===== src/rtl/pc_sequencer_pkg.sv =====
// Shared types and constants for the fetch-stage PC sequencer.
// Holds the FSM state encoding, default widths, the halt address, and the
// lookup-table label indices shared with the table contents and the assembler.
package pc_sequencer_pkg;

    localparam int unsigned PC_W    = 12;   // PC / branch-target width
    localparam int unsigned LUT_AW  = 5;    // lookup-table address width
    localparam int unsigned CYC_W   = 16;   // run-cycle counter width
    localparam int unsigned HALT_PC = 511;  // PC value that ends a run

    typedef enum logic [1:0] {
        ST_IDLE = 2'd0,
        ST_RUN  = 2'd1,
        ST_HALT = 2'd2
    } state_t;

    // Branch label indices into the lookup table
    localparam logic [LUT_AW-1:0] LBL_LOOP = 5'd12;
    localparam logic [LUT_AW-1:0] LBL_EXIT = 5'd22;

endpackage


===== src/rtl/pc_sequencer_if.sv =====
// Bus between the PC sequencer and its surroundings (control, instruction
// fields, lookup table, status).
//   start, stall, abs_jump : run control and branch decode
//   lut_sel / lut_addr     : table select field in, table address out
//   lut_target             : absolute target returned by the table
//   prog_ctr, busy, done, pc_wrap, cycle_cnt : sequencer status
// The slave modport is the sequencer; master is the driving side.
interface pc_sequencer_if
    import pc_sequencer_pkg::*;
#(
    parameter int unsigned D  = PC_W,
    parameter int unsigned A  = LUT_AW,
    parameter int unsigned CW = CYC_W
) ();

    logic          start;
    logic          stall;
    logic          abs_jump;
    logic [A-1:0]  lut_sel;
    logic [A-1:0]  lut_addr;
    logic [D-1:0]  lut_target;
    logic [D-1:0]  prog_ctr;
    logic          busy;
    logic          done;
    logic          pc_wrap;
    logic [CW-1:0] cycle_cnt;

    modport slave (
        input  start, stall, abs_jump, lut_sel, lut_target,
        output lut_addr, prog_ctr, busy, done, pc_wrap, cycle_cnt
    );

    modport master (
        output start, stall, abs_jump, lut_sel, lut_target,
        input  lut_addr, prog_ctr, busy, done, pc_wrap, cycle_cnt
    );

endinterface


===== src/rtl/pc_sequencer_sat_counter.sv =====
// Saturating up-counter with synchronous clear (clear beats enable).
//   clk, rst_n : clock, async active-low reset
//   clr        : force count to zero on the next edge
//   en         : count up by one, sticking at all-ones
//   cnt        : registered count
module pc_sequencer_sat_counter #(
    parameter int unsigned W = 16
) (
    input  logic         clk,
    input  logic         rst_n,
    input  logic         clr,
    input  logic         en,
    output logic [W-1:0] cnt
);

    always_ff @(posedge clk or negedge rst_n) begin
        if (!rst_n) begin
            cnt <= '0;
        end else if (clr) begin
            cnt <= '0;
        end else if (en && (cnt != {W{1'b1}})) begin
            cnt <= cnt + W'(1);
        end
    end

endmodule


===== src/rtl/pc_sequencer.sv =====
// Program-counter sequencer for the fetch stage. Advances, jumps (via the
// combinational lookup table, zero-latency) or holds the PC each cycle and
// halts when the PC reaches the halt address.
//   clk, rst_n : clock, async active-low reset
//   bus        : pc_sequencer_if slave (control in, table access, status out)
module pc_sequencer
    import pc_sequencer_pkg::*;
#(
    parameter int unsigned D       = PC_W,
    parameter int unsigned A       = LUT_AW,
    parameter int unsigned DONE_PC = HALT_PC,
    parameter int unsigned CW      = CYC_W
) (
    input  logic             clk,
    input  logic             rst_n,
    pc_sequencer_if.slave    bus
);

    state_t        state, state_nx;
    logic [D-1:0]  pc_q, pc_nx;
    logic          wrap_q, wrap_nx;
    logic          busy_q, done_q;
    logic          restart;
    logic          cnt_clr, cnt_en;
    logic [CW-1:0] cyc_cnt;
    logic [A-1:0]  sel;

    // Table address is a straight copy of the instruction select field
    assign sel          = bus.lut_sel;
    assign bus.lut_addr = sel;

    assign bus.prog_ctr  = pc_q;
    assign bus.busy      = busy_q;
    assign bus.done      = done_q;
    assign bus.pc_wrap   = wrap_q;
    assign bus.cycle_cnt = cyc_cnt;

    // Next-state / next-PC: start > stall > abs_jump > increment
    always_comb begin
        state_nx = state;
        pc_nx    = pc_q;
        wrap_nx  = wrap_q;
        restart  = 1'b0;
        cnt_clr  = 1'b0;
        cnt_en   = 1'b0;

        case (state)
            ST_IDLE, ST_HALT: begin
                restart = bus.start;
            end
            ST_RUN: begin
                cnt_en = 1'b1;
                if (bus.start) begin
                    restart = 1'b1;
                end else if (!bus.stall) begin
                    if (bus.abs_jump) begin
                        pc_nx = bus.lut_target;
                    end else begin
                        pc_nx = pc_q + D'(1);
                        if (pc_q == {D{1'b1}}) begin
                            wrap_nx = 1'b1;
                        end
                    end
                    if (pc_nx == D'(DONE_PC)) begin
                        state_nx = ST_HALT;
                    end
                end
            end
            default: begin
                state_nx = ST_IDLE;
            end
        endcase

        if (restart) begin
            state_nx = ST_RUN;
            pc_nx    = '0;
            wrap_nx  = 1'b0;
            cnt_clr  = 1'b1;
        end
    end

    // State and registered outputs; busy/done follow the state being entered
    always_ff @(posedge clk or negedge rst_n) begin
        if (!rst_n) begin
            state  <= ST_IDLE;
            pc_q   <= '0;
            wrap_q <= 1'b0;
            busy_q <= 1'b0;
            done_q <= 1'b0;
        end else begin
            state  <= state_nx;
            pc_q   <= pc_nx;
            wrap_q <= wrap_nx;
            busy_q <= (state_nx == ST_RUN);
            done_q <= (state_nx == ST_HALT);
        end
    end

    pc_sequencer_sat_counter #(
        .W (CW)
    ) u_cycle_cnt (
        .clk   (clk),
        .rst_n (rst_n),
        .clr   (cnt_clr),
        .en    (cnt_en),
        .cnt   (cyc_cnt)
    );

endmodule


===== src/flat_wrapper.sv =====
// flat-port wrapper written by rule: the top's interface ports become plain ports
module pc_sequencer_flat import pc_sequencer_pkg::*;
#(
    parameter int unsigned D       = PC_W,
    parameter int unsigned A       = LUT_AW,
    parameter int unsigned DONE_PC = HALT_PC,
    parameter int unsigned CW      = CYC_W
)
  (clk, rst_n, bus_start, bus_stall, bus_abs_jump, bus_lut_sel, bus_lut_target, bus_lut_addr, bus_prog_ctr, bus_busy, bus_done, bus_pc_wrap, bus_cycle_cnt);
  pc_sequencer_if #(.D(D), .A(A), .CW(CW)) bus_i ();
  input  logic clk;
  input  logic rst_n;
  input wire logic [$bits(bus_i.start)-1:0] bus_start;
  input wire logic [$bits(bus_i.stall)-1:0] bus_stall;
  input wire logic [$bits(bus_i.abs_jump)-1:0] bus_abs_jump;
  input wire logic [$bits(bus_i.lut_sel)-1:0] bus_lut_sel;
  input wire logic [$bits(bus_i.lut_target)-1:0] bus_lut_target;
  output wire logic [$bits(bus_i.lut_addr)-1:0] bus_lut_addr;
  output wire logic [$bits(bus_i.prog_ctr)-1:0] bus_prog_ctr;
  output wire logic [$bits(bus_i.busy)-1:0] bus_busy;
  output wire logic [$bits(bus_i.done)-1:0] bus_done;
  output wire logic [$bits(bus_i.pc_wrap)-1:0] bus_pc_wrap;
  output wire logic [$bits(bus_i.cycle_cnt)-1:0] bus_cycle_cnt;
  assign bus_i.start = bus_start;
  assign bus_i.stall = bus_stall;
  assign bus_i.abs_jump = bus_abs_jump;
  assign bus_i.lut_sel = bus_lut_sel;
  assign bus_i.lut_target = bus_lut_target;
  assign bus_lut_addr = bus_i.lut_addr;
  assign bus_prog_ctr = bus_i.prog_ctr;
  assign bus_busy = bus_i.busy;
  assign bus_done = bus_i.done;
  assign bus_pc_wrap = bus_i.pc_wrap;
  assign bus_cycle_cnt = bus_i.cycle_cnt;
  pc_sequencer #(.D(D), .A(A), .DONE_PC(DONE_PC), .CW(CW)) u_core (.clk(clk), .rst_n(rst_n), .bus(bus_i));
endmodule

===== config.mk =====
export PLATFORM = ihp-sg13g2
export DESIGN_NAME = pc_sequencer_flat
export DESIGN_NICKNAME = d
export VERILOG_FILES = /design/src/rtl/pc_sequencer_pkg.sv /design/src/rtl/pc_sequencer_if.sv /design/src/rtl/pc_sequencer_sat_counter.sv /design/src/rtl/pc_sequencer.sv /design/src/flat_wrapper.sv
export SDC_FILE = /design/constraint.sdc
export NUM_CORES = 1
export LEC_CHECK = 0
export BUFFER_PORTS_ARGS = -buffer_cell sg13g2_buf_2
export CELL_PAD_IN_SITES_DETAIL_PLACEMENT = 2
export CELL_PAD_IN_SITES_GLOBAL_PLACEMENT = 2
export CORE_ASPECT_RATIO = 0.8
export CORE_UTILIZATION = 33
export CTS_CLUSTER_SIZE = 5
export DETAILED_ROUTE_END_ITERATION = 16
export PLACE_DENSITY = 0.93
export SLEW_MARGIN = 5
export SYNTH_ARGS = -nofsm -noshare
export SYNTH_HDL_FRONTEND = slang
export SYNTH_SLANG_ARGS = --single-unit

===== constraint.sdc =====
create_clock -name clk -period 2 [get_ports clk]
set_clock_uncertainty 0.15 [all_clocks]
set_input_delay 0.2 -clock clk [delete_from_list [all_inputs] [get_ports clk]]
set_output_delay 0.2 -clock clk [all_outputs]
set_load 0.005 [all_outputs]

# [After elaboration in Yosys (flattened, before gate mapping)]
# Cells that the tools add are included.
[word_totals] ff_bits=33 in_bits=22 output_inout_bits=36 elab_cells=51
[op_classes] n_addsub=2 n_eq_ne=10 mux=25 reduce_logical=8
[ops] cell="12-bit two-way mux" count=8
[ops] cell="16-bit two-way mux" count=2
[ops] cell="16-bit by 1-bit adder with 16-bit output (second input constant)" count=1
[ops] cell="16-bit != test (second input constant)" count=1
[ops] cell="12-bit by 1-bit adder with 12-bit output (second input constant)" count=1
[ops] cell="12-bit == test (second input constant)" count=1
[ops] cell="12-bit by 9-bit == test with 1-bit output (second input constant)" count=1
[ops] cell="1-bit two-way mux" count=9
[ops] cell="2-bit two-way mux" count=4
[ops] cell="2-bit by 1-bit != test with 1-bit output (second input constant)" count=3
[ops] cell="2-bit nonzero test" count=3
[ops] cell="5-bit AND reduction" count=1
[ops] cell="2-bit by 1-bit == test with 1-bit output (second input constant)" count=2
[ops] cell="2-bit == test (second input constant)" count=2
[ops] cell="2-bit case mux with 2 select lines" count=1
[ops] cell="3-bit AND reduction" count=1
[ops] cell="2-bit logical NOT" count=1
[ops] cell="1-bit case mux with 2 select lines" count=1
[ops] cell="2-bit OR reduction" count=1
[ops] cell="1-bit logical AND" count=1

# [Depth between registers and ports, before layout]
# Gate-level depths: netlist of the first run.
[depth] ltp_word=12 mapped_depth=7 ltp_nobuf=6

# [By module]
# From an unflattened synthesis of the first run, not the netlist that was laid out.
[hier_totals] hier_cells=226 area_unflattened_um2=3347.4
[by_module_without_submodules] module="pc_sequencer" instances=1 cells_each=137 area_per_inst_um2=1881.4 seq_area_each_um2=734.8
[by_module_without_submodules] module="pc_sequencer_sat_counter" instances=1 cells_each=89 area_per_inst_um2=1466.0 seq_area_each_um2=783.8

# [Least setup slack after synthesis of the first run]
# No wires, ideal clock.
[synth_timing] kind="register to register" startpoint="register u_core.u_cycle_cnt.cnt[1]" endpoint="register u_core.u_cycle_cnt.cnt[12]" setup_ns=0.122 arrival_ns=1.171 t_required_ns=1.728 setup_slack_ns=0.557 stages_incl_launch_ff=7 n_path_buf=0 period_less_slack_ns=1.443 path_cell_list="dfrbpq_1 nand4_1 or4_1 nor3_2 nand4_1 xor2_1 nor2_1"
[synth_via] elab_chain_len=3 word_cells_on_any_way=6 classes_between="1 x add/sub; 1 x eq/ne; 2 x mux; 2 x reduce/logical"
[synth_rtl] element="start: declaration" line="pc_sequencer_sat_counter.sv:13" rtl="output logic [W-1:0] cnt"
[synth_rtl] element="start signal: assignment" line="pc_sequencer_sat_counter.sv:22" rtl="cnt <= cnt + W'(1);"
[synth_rtl] element="16-bit by 1-bit adder with 16-bit output or 16-bit != test (tied branches)" line="pc_sequencer_sat_counter.sv:22, pc_sequencer_sat_counter.sv:21"
[synth_rtl] element="16-bit two-way mux or 1-bit logical AND (tied branches)" line="pc_sequencer_sat_counter.sv:21" rtl="end else if (en && (cnt != {W{1'b1}})) begin"
[synth_rtl] element="16-bit two-way mux or 2-bit nonzero test (tied branches)"
# Several ways; a longest one is shown, not always the timed one. The select of a mux whose other input is x is not followed.
# A chain may end at the register's enable or synchronous reset.

# [Final worst setup path of the first run]
# Same ends and word-level chain as after synthesis.

==> summary.txt, run 1 <==
Power
  – Switch share: 17.8%
  – Leak pwr: 0.377 µW
  – Pwr dens: approximately 320 mW/mm²
  – Combinational share of power: slightly below 8%
  – Clock share of power: between 20% and 30%
  – P_int: 1060 µW
  – Max VDD drop: 0.00447 V
  – Switch Pwr: 231 µW
  – Flop pwr share: 67.6%

Timing
  – Worst slew margin: 86.1%
  – # setup viols final: 0
  – Final TNS setup: 0 ps
  – Least-Margin Pin Slew: 349 ps
  – Final period util: slightly above 80%
  – Final WS setup: 385 ps
  – Hold Fails Final Rpt: 0
  – Min Tclk post-route: between 1500 and 2000 ps
  – RSZ-0062 raised after global routing: false
  – F_max: about 0.62 GHz
  – Max-fanout violation count: 0
  – Final slew viol count: 0

Layout
  – Area growth syn-to-layout: 15.7%
  – Total inserted antenna cells: 0
  – Area of the multi-input gates: 0.00178 mm²
  – Fill count: 691
  – Nets: between 300 and 400
  – Non-filler cells, final: between 200 and 300
  – Share of layout cells above drive strength 1: roughly 19%
  – Register area: ~0.0015 mm²

Outcome
  – Status: finished clean

Die
  – Core box area: ~0.0099 mm²
  – Tap cell count: 0
  – Die Area: ~0.019 mm²
  – Die Y: 127 µm
  – Die W: 150 µm
  – Starting Density: 35.0%
  – I/O pin cnt: 58
  – FP Rows: 23

Placed design
  – IO buf count: 47
  – Final RePlAce weighted congestion: 0.497
  – Final HPWL DP: 6.69 mm
  – Pre-CTS setup slack: 428 ps
  – DP Cell Count: between 200 and 300

Synthesis
  – Avg Cell Area, Syn: 14.5 µm²
  – Main flop type after synthesis: dfrbpq_1
  – Gate Count Post-Synth: 239
  – Cell variety after synth: 26
  – Sequential area share after synthesis: 43.7%
  – Syn nets: 261
  – Area leader, netlist: dfrbpq_1
  – Synthesized area: about 0.0035 mm²
  – Yosys reg bits: 31
  – Top post-synthesis cells by area: dfrbpq_1 44%, nor2_1 6.9%, o21ai_1 6.8%
  – Synthesis Warnings: 1
  – Share of the synthesized area in the top cell type: between 40% and 50%

Routing
  – Mean number of vias per cell: 6.30
  – Routed Antenna Nets: 0
  – Drt total wl: 8.47 mm
  – Initial detailed-routing violation count: 91
  – Via count: 1853
  – Routed WL per cell: ~29 µm
  – Residual DRC: 0
  – Drt pass-1 iters: 4

Clock tree
  – H-tree depth reported by CTS: 3
  – Clock Latency Late Sink: 220 ps
  – Setup bufs post-CTS: 0
  – CTS sink count: 31
  – CTS-repair resized insts: 0
  – Clk root buf: buf_4
  – Clock-pin slew on the worst setup and hold paths: 40 ps
  – Clock Tree Buf Depth: 2
  – CTS Buf Count: 9
  – Post-CTS Hold Buffers: 0
  – CTS tree: built

Global route
  – Largest net degree at the start of global routing: 9
  – Gr ovfl total: 0
  – Initial antenna violation count: 0
  – Overall Global Routing Usage: between 6 and 7%
  – Global-route wire length before repair: 13.4 mm
  – Vias in the first global route: slightly above 2000

Worst hold path
  – Worst min path class: in2reg

Setup path
  – Critical path type: reg2reg
  – Worst Path Required: 1950 ps
  – CP max FO: 5
  – CP Data Arrival Time: 1560 ps
  – CP Launch Type: flop
  – Crit path capture type: flop

Run
  – Max_cap viols: 0
[power groups by stage]
stage / clock (µW) / combinational (µW) / sequential [µW]
global route: 358 / 113 / 877
detailed placement: 0 / 102 / 885
CTS: 327 / 102 / 875
floorplan: 0 / 51.1 / 880
finish: 320 / 101 / 875
global placement: 0 / 99.2 / 883
[cells in the mapped netlist, types with 2 or more instances]
cell      number
nor4_1         6
xnor2_1       15
o21ai_1       26
nand4_1        4
nand3b_1       2
nand3_1        8
and3_1         5
a21o_1         2
nor3_1         8
inv_1         11
nor2b_1        6
a21oi_1       11
nand2_1       22
buf_1         15
nor2_1        33
a22oi_1        5
and2_1         7
or4_1          4
a221oi_1       2
dfrbpq_1      31
xor2_1         3
and4_1         5
nand2b_1       5
[cell type report]
| class | count | share of cell area [%] |
|---|---|---|
| multi-input combinational | 181 | 44.2 |
| sequential | 31 | 37.8 |
| timing repair buffer | 61 | 13.1 |
| inverter | 11 | 1.49 |
| clock inverter | 1 | 0.135 |
| clock buffer | 9 | 3.25 |
[logic make-up after synthesis]
group / count (synthesis) / share of synthesized area (%)
and+or+nand+nor: 116 / 30.3
AOI/OAI and AO/OA: 46 / 12.8
DFF: 31 / 43.7
muxes: 1 / 0.522
xor gates and xnor gates: 18 / 7.52
buffers and inverters: 27 / 5.12
[metal layers]
metal | GRT usage (%) | vias up | routed length [µm]
Metal1 | - | 951 | -
Metal2 | 15.6 | 885 | 4570
Metal3 | 10.1 | 17 | 3830
Metal4 | 0 | 0 | 67
Metal5 | 0 | - | 0
[metrics by stage]
step                      area (µm²)  total power, µW  hold slack, ps  util (%)
after detailed placement        3880              986             131      39.1
after floorplan                 3470              931             119         -
after CTS                       4020             1310            61.7      40.5
final                           4020             1300            61.7      40.5
after global placement          3880              982             134      39.1
after global routing            4020             1350            54.5      40.5
[worst max-delay path, cell delays in order (launching register included)]
cell and delay [ps]:
dfrbpq_1 230, nand4_1 260, or4_1 290, nor3_2 200, nand4_1 180, xor2_1 130, nor2_1 50
[registers in the layout, summed over array words and instances, names as in the netlist]
name,cells
u_core.bus.done,1
u_core.state,1
u_core.bus.pc_wrap,1
u_core.u_cycle_cnt.cnt,16
u_core.bus.prog_ctr,12
[layout by cell type, fill, tap and decap left out, types with 2 or more instances in the layout]
cell type,count
nor3_1,8
xor2_1,3
and2_1,7
nor2_1,33
nor2b_1,6
and4_1,5
buf_1,14
nand2_1,22
xnor2_1,15
dfrbpq_1,31
o21ai_1,26
inv_1,12
buf_2,47
nand4_1,4
nand3b_1,2
nor4_1,6
nand3_1,8
buf_4,9
nand2b_1,5
a21o_1,2
and3_1,5
a221oi_1,2
or4_1,4
a21oi_1,11
a22oi_1,5
[final timing paths]
kind | from | end | slack [ps] | cells past startpoint
min in group asynchronous | rst_n | u_core.u_cycle_cnt.cnt[2]$_DFFE_PN0P_ | 70 | 1
hold / removal | bus_lut_target[2] | u_core.bus.prog_ctr[2]$_DFFE_PN0P_ | 60 | 3
setup reg to reg | u_core.u_cycle_cnt.cnt[1]$_DFFE_PN0P_ | u_core.u_cycle_cnt.cnt[12]$_DFFE_PN0P_ | 380 | 6
hold reg to reg | u_core.bus.pc_wrap$_DFFE_PN0P_ | u_core.bus.pc_wrap$_DFFE_PN0P_ | 140 | 2
max in group asynchronous | rst_n | u_core.bus.pc_wrap$_DFFE_PN0P_ | 1310 | 2
setup / recovery | u_core.u_cycle_cnt.cnt[1]$_DFFE_PN0P_ | u_core.u_cycle_cnt.cnt[12]$_DFFE_PN0P_ | 380 | 6
Note: power is estimated with default switching activity, not from simulation.
==> inputs of run 2 (changes only) <==
--- a/config.mk
+++ b/config.mk
@@ -9,10 +9,10 @@
 export CELL_PAD_IN_SITES_DETAIL_PLACEMENT = 2
 export CELL_PAD_IN_SITES_GLOBAL_PLACEMENT = 2
 export CORE_ASPECT_RATIO = 0.8
-export CORE_UTILIZATION = 33
+export CORE_UTILIZATION = 30
 export CTS_CLUSTER_SIZE = 5
 export DETAILED_ROUTE_END_ITERATION = 16
-export PLACE_DENSITY = 0.93
+export PLACE_DENSITY = 0.9
 export SLEW_MARGIN = 5
 export SYNTH_ARGS = -nofsm -noshare
 export SYNTH_HDL_FRONTEND = slang
==> constraint.sdc (replaced) <==
create_clock -name clk -period 1.3 [get_ports clk]
set_clock_uncertainty 0.15 [all_clocks]
set_input_delay 0.13 -clock clk [delete_from_list [all_inputs] [get_ports clk]]
set_output_delay 0.13 -clock clk [all_outputs]
set_load 0.005 [all_outputs]
==> run 2 against run 1 <==
Compared with the run above:
- the run now ends with setup timing unresolved
- clock power up 88%
- non-clock buffer count grew 93
- via count increased by 36%
- cell count grew 34%
- sequential power grew 53%
- total power rose by 69%
- critical path depth up 2
- largest power group unchanged
==> summary.txt, run 2 (synthesis results as in run 1) <==
Outcome
  – Status: finished with violations
  – Failing checks: setup timing

Power
  – Leak pwr: 0.413 µW
  – Pwr dens: 432 mW/mm²
  – Max VDD drop: 0.00692 V
  – Pwr Total: 2190 µW

Routing
  – Drt total wl: 13.8 mm
  – Routed Antenna Nets: 0
  – Drt pass-1 iters: 4
  – Metal2 Routed Length: 8.15 mm
  – Mean number of vias per cell: 6.42
  – Metal4 WL: 467 µm
  – Residual DRC: 0
  – Routed wl Metal3: roughly 5.2 mm
  – Routed WL per cell: 35.2 µm
  – Initial detailed-routing violation count: 182
  – Via count: ~2500

Layout
  – Max reg flops: 16
  – Fill count: 771
  – Area growth syn-to-layout: 45.8%
  – Most frequent cells in the layout: 84 x buf_1, 65 x buf_2, 26 x o21ai_1
  – Total inserted antenna cells: 0
  – Non-filler cells, final: 393
  – Nets: 410
  – Share of layout cells above drive strength 1: between 30% and 40%
  – Leading cell type in the layout, fill and taps excluded: buf_1
  – Largest Register: u_core.u_cycle_cnt.cnt

Placed design
  – Final HPWL DP: 8.16 mm
  – IO buf count: between 40 and 50
  – Final RePlAce weighted congestion: around 0.5
  – DP Cell Count: 345

Global route
  – Global-route wire length before repair: 19.4 mm
  – Vias in the first global route: 2524
  – Overall Global Routing Usage: 8.54%
  – Largest net degree at the start of global routing: 9
  – Initial antenna violation count: 0
  – Gr ovfl total: 0

Die
  – Die W: 155 µm
  – Die Y: 131 µm
  – Die Area: 0.0204 mm²
  – Core box area: 0.0113 mm²
  – FP Rows: 25
  – I/O pin cnt: 58
  – Tap cell count: 0
  – Starting Density: 30.6%

Setup path
  – CP max FO: 3
  – Critical path type: reg2reg
  – CP Data Arrival Time: roughly 1500 ps
  – Worst path slowest cell: and4_2
  – Crit path capture type: flop
  – Register-to-register path setup slack: -210 ps
  – Cells along the critical path: nand4_1 -> buf_2 -> buf_8 -> nor4_2 -> and2_2 -> and4_2 -> nor2_2 -> a221oi_1
  – Max stage delay on crit path: around 210 ps
  – Worst Path Required: 1240 ps
  – CP Launch Type: flop

Timing
  – # setup viols final: 24
  – Final WS setup: -208 ps
  – F_max: 0.663 GHz
  – Worst slew margin: 89.6%
  – Max-fanout violation count: 0
  – RSZ-0062 raised after global routing: true
  – Final TNS setup: -3370 ps
  – Min Tclk post-route: 1510 ps
  – Hold Fails Final Rpt: 0
  – Final slew viol count: 0
  – Final period util: 116%
  – Least-Margin Pin Slew: ~260 ps
  – Worst hold slack: just under 5 ps

Clock tree
  – CTS tree: built
  – Clock Latency Late Sink: around 240 ps
  – Clk root buf: buf_4
  – CTS Buf Count: 9
  – Clock Tree Buf Depth: 2
  – H-tree depth reported by CTS: 3
  – Clock-pin slew on the worst setup and hold paths: 60 ps
  – CTS sink count: 31

Run
  – Max_cap viols: 0

Worst hold path
  – Worst min path class: in2reg
## run 2: cell types whose count changed in the layout (fill, tap and decap cells not counted), moves of 7 or more
| cell | previous run | this run |
|---|---|---|
| buf_2 | 47 | 65 |
| nor2_1 | 33 | 25 |
| dfrbpq_1 | 31 | 20 |
| buf_1 | 14 | 84 |
| dfrbpq_2 | 0 | 11 |
| dlygate4sd3_1 | 0 | 7 |
| nor2_2 | 0 | 8 |
## run 2: worst max-delay path, delay by kind of cell, from the launching register on
kind / cells / cell delay [ps]
buf+inv: 2 / 200
flops: 1 / 190
simple gates: 5 / 730
compound gates: 1 / 110
## run 2: timing repair
| item | 4_1_cts | 5_1_grt |
|---|---|---|
| hold buffers | 6 | 1 |
| pin swaps | 15 | 18 |
| setup buffers | 11 | 17 |
| endpoints found under the hold margin | 8 | 1 |
| resized for setup | 30 | 18 |
| endpoints found under the setup margin | 22 | 30 |
## run 2: path summary, 6_finish.rpt
check                                                       from                                      to  cells past startpoint
max                        u_core.u_cycle_cnt.cnt[3]$_DFFE_PN0P_  u_core.u_cycle_cnt.cnt[14]$_DFFE_PN0P_                      8
min                                            bus_lut_target[2]      u_core.bus.prog_ctr[2]$_DFFE_PN0P_                      3
max reg2reg                u_core.u_cycle_cnt.cnt[3]$_DFFE_PN0P_  u_core.u_cycle_cnt.cnt[14]$_DFFE_PN0P_                      8
min reg2reg                       u_core.bus.pc_wrap$_DFFE_PN0P_          u_core.bus.pc_wrap$_DFFE_PN0P_                      2
max in group asynchronous                                  rst_n   u_core.u_cycle_cnt.cnt[3]$_DFFE_PN0P_                      3
min in group asynchronous                                  rst_n   u_core.u_cycle_cnt.cnt[6]$_DFFE_PN0P_                      2
## run 2: layer usage
layer,up-vias,track usage (%),share of wire (%)
Metal1,1150,-,-
Metal3,84,11.1,38
Metal5,-,0,0.080
Metal2,1284,23.9,59
Metal4,7,0.619,3.4
## run 2: area by class of cell
| class | count | area, µm² | area share [%] |
|---|---|---|---|
| clock inverters | 1 | 5.44 | 0.107 |
| flip-flops and latches | 31 | 1540 | 30.4 |
| inverters | 11 | 59.9 | 1.18 |
| clock buffers | 15 | 174 | 3.44 |
| multi-input cells | 181 | 1930 | 38.1 |
| repair buffers | 154 | 1360 | 26.8 |
## run 2: per-stage QoR
step	util [%]	area, µm²	setup WS, ps
6_report	44.7	5060	-208
4_1_cts	42.9	4870	-161
5_1_grt	44.7	5060	-309
3_5_place_dp	38.7	4390	-160
2_1_floorplan	-	3500	-46.9
3_3_place_gp	38.7	4390	-38.1
## run 2: report_power, final
part	internal, µW	switching, µW
clock	308	294
sequential	1320	19.8
combinational	106	140
total	1740	453
==> inputs of run 3 (changes only) <==
--- a/config.mk
+++ b/config.mk
@@ -9,10 +9,10 @@
 export CELL_PAD_IN_SITES_DETAIL_PLACEMENT = 2
 export CELL_PAD_IN_SITES_GLOBAL_PLACEMENT = 2
 export CORE_ASPECT_RATIO = 0.8
-export CORE_UTILIZATION = 30
+export CORE_UTILIZATION = 33
 export CTS_CLUSTER_SIZE = 5
 export DETAILED_ROUTE_END_ITERATION = 16
-export PLACE_DENSITY = 0.9
+export PLACE_DENSITY = 0.93
 export SLEW_MARGIN = 5
 export SYNTH_ARGS = -nofsm -noshare
 export SYNTH_HDL_FRONTEND = slang
==> constraint.sdc (replaced) <==
create_clock -name clk -period 1.5 [get_ports clk]
set_clock_uncertainty 0.15 [all_clocks]
set_input_delay 0.15 -clock clk [delete_from_list [all_inputs] [get_ports clk]]
set_output_delay 0.15 -clock clk [all_outputs]
set_load 0.005 [all_outputs]
==> run 3 against run 2 <==
Compared with the run above:
- the flow now finishes without violations
- worst setup slack improved by 270 ps
- clock power decreased by 30%
- cell area decreased by 16%
- register-to-register slack improved by 270 ps
- die area decreased by 6.9%
- global-route usage decreased by 2.0 points
- total power decreased by 20%
- critical path type unchanged
- highest routed layer is now Metal4
==> summary.txt, run 3 (synthesis results as in run 1) <==
Layout
  – Nets: 338
  – Fill count: slightly below 700
  – Register area: 0.00152 mm²
  – Area growth syn-to-layout: 21.9%
  – Total inserted antenna cells: 0
  – Most frequent cells in the layout: 49 x buf_2, 33 x nor2_1, 31 x buf_1
  – Area of the multi-input gates: 0.00182 mm²
  – Largest Register: u_core.u_cycle_cnt.cnt
  – Core Util, Final: 42.6%
  – Leading cell type in the layout, fill and taps excluded: buf_2
  – Non-filler cells, final: 315
  – Share of layout cells above drive strength 1: between 20% and 30%
  – Max reg flops: 16

Clock tree
  – CTS tree: built
  – Clock Tree Buf Depth: 2
  – CTS sink count: 31
  – H-tree depth reported by CTS: 3
  – Clock-pin slew on the worst setup and hold paths: 40 ps
  – Clk root buf: buf_4
  – Clock Latency Late Sink: 220 ps
  – CTS Buf Count: 9

Setup path
  – Worst Path Required: between 1000 and 1500 ps
  – CP Data Arrival Time: around 1400 ps
  – Critical path type: reg2reg
  – CP max FO: 5
  – CP Launch Type: flop
  – Crit path capture type: flop

Die
  – Tap cell count: 0
  – Die Area: 0.0190 mm²
  – Die Y: 127 µm
  – Starting Density: 35.0%
  – I/O pin cnt: 58
  – Core box area: 0.00993 mm²
  – FP Rows: 23
  – Die W: 150 µm

Routing
  – Drt total wl: 9.57 mm
  – Initial detailed-routing violation count: 100
  – Via count: roughly 1900
  – Metal2 Routed Length: 5.36 mm
  – Residual DRC: 0
  – Routed WL per cell: just over 30 µm
  – Metal4 WL: 201 µm
  – Mean number of vias per cell: approximately 6.2
  – Routed Antenna Nets: 0
  – Drt pass-1 iters: 4
  – Routed wl Metal3: around 4 mm

Power
  – Max VDD drop: 0.00463 V
  – Pwr Total: approximately 1700 µW
  – Leak pwr: 0.365 µW
  – Pwr dens: about 400 mW/mm²

Global route
  – Global-route wire length before repair: 13.9 mm
  – Gr ovfl total: 0
  – Overall Global Routing Usage: approximately 6.5%
  – Vias in the first global route: ~2100
  – Largest net degree at the start of global routing: 9
  – Initial antenna violation count: 0

Timing
  – Worst slew margin: roughly 90%
  – Final TNS setup: 0 ps
  – Final period util: 95.9%
  – Min Tclk post-route: about 1400 ps
  – Least-Margin Pin Slew: 293 ps
  – Final WS setup: 61.8 ps
  – Max-fanout violation count: 0
  – # setup viols final: 0
  – Hold Fails Final Rpt: 0
  – Final slew viol count: 0
  – F_max: ~0.7 GHz

Placed design
  – IO buf count: 47
  – Final HPWL DP: 6.90 mm
  – Pre-CTS setup slack: 14.8 ps
  – DP Cell Count: 301
  – Final RePlAce weighted congestion: ~0.5

Run
  – Max_cap viols: 0

Worst hold path
  – Worst min path class: in2reg

Outcome
  – Status: finished clean
## run 3: cell types whose count changed in the layout (fill, tap and decap cells not counted), sizes merged
cell and delta:
dlygate4sd3 -6, buf -72
## run 3: critical path, cell delays in order (launching register included)
cell and delay (ps):
dfrbpq_2 210, nand4_1 130, buf_2 130, nor4_2 160
and2_1 160, nand3_1 110, mux2_1 160, nor2b_1 100
## run 3: per-stage QoR
stage	cell area (µm²)	hold slack [ps]
3_5_place_dp	4010	150
3_3_place_gp	4010	138
4_1_cts	4150	2.75
5_1_grt	4230	7.57
2_1_floorplan	3470	81.7
6_report	4230	17.1
## run 3: metal layers
| metal | part of all wire [%] | up-vias | global-route usage [%] |
|---|---|---|---|
| Metal1 | - | 1000 | - |
| Metal2 | 56 | 919 | 16.6 |
| Metal5 | 0 | - | 0 |
| Metal4 | 2.1 | 0 | 0 |
| Metal3 | 42 | 29 | 10.2 |
## run 3: worst paths after layout
check                           slack [ps]                                endpoint  cells past startpoint                                   from
worst max-delay path                    60  u_core.u_cycle_cnt.cnt[13]$_DFFE_PN0P_                      7  u_core.u_cycle_cnt.cnt[0]$_DFFE_PN0P_
worst min-delay path                    20  u_core.u_cycle_cnt.cnt[14]$_DFFE_PN0P_                      2                              bus_start
worst max register to register          60  u_core.u_cycle_cnt.cnt[13]$_DFFE_PN0P_                      7  u_core.u_cycle_cnt.cnt[0]$_DFFE_PN0P_
worst min register to register         160          u_core.bus.pc_wrap$_DFFE_PN0P_                      2         u_core.bus.pc_wrap$_DFFE_PN0P_
max in group asynchronous              480  u_core.u_cycle_cnt.cnt[10]$_DFFE_PN0P_                      3                                  rst_n
min in group asynchronous              390   u_core.u_cycle_cnt.cnt[2]$_DFFE_PN0P_                      2                                  rst_n
## run 3: power by group
| part | internal (µW) | total [µW] | switching, µW |
|---|---|---|---|
| Combinational | 63.4 | 155 | 92.0 |
| Clock | 221 | 424 | 202 |
| Sequential | 1140 | 1160 | 19.1 |
## run 3: repair_timing
action	CTS	global route
hold endpoints to repair	0	1
resized for setup	0	8
setup buffers	0	3
endpoints found under the setup margin	0	20
hold buffers	0	1
## run 3: cell type report
| cell class | count | area share (%) |
|---|---|---|
| multi-input combinational | 181 | 42.9 |
| clock buffer | 9 | 3.08 |
| inverter | 11 | 1.41 |
| sequential | 31 | 35.9 |
| clock inverter | 1 | 0.129 |
| timing repair buffer | 82 | 16.5 |
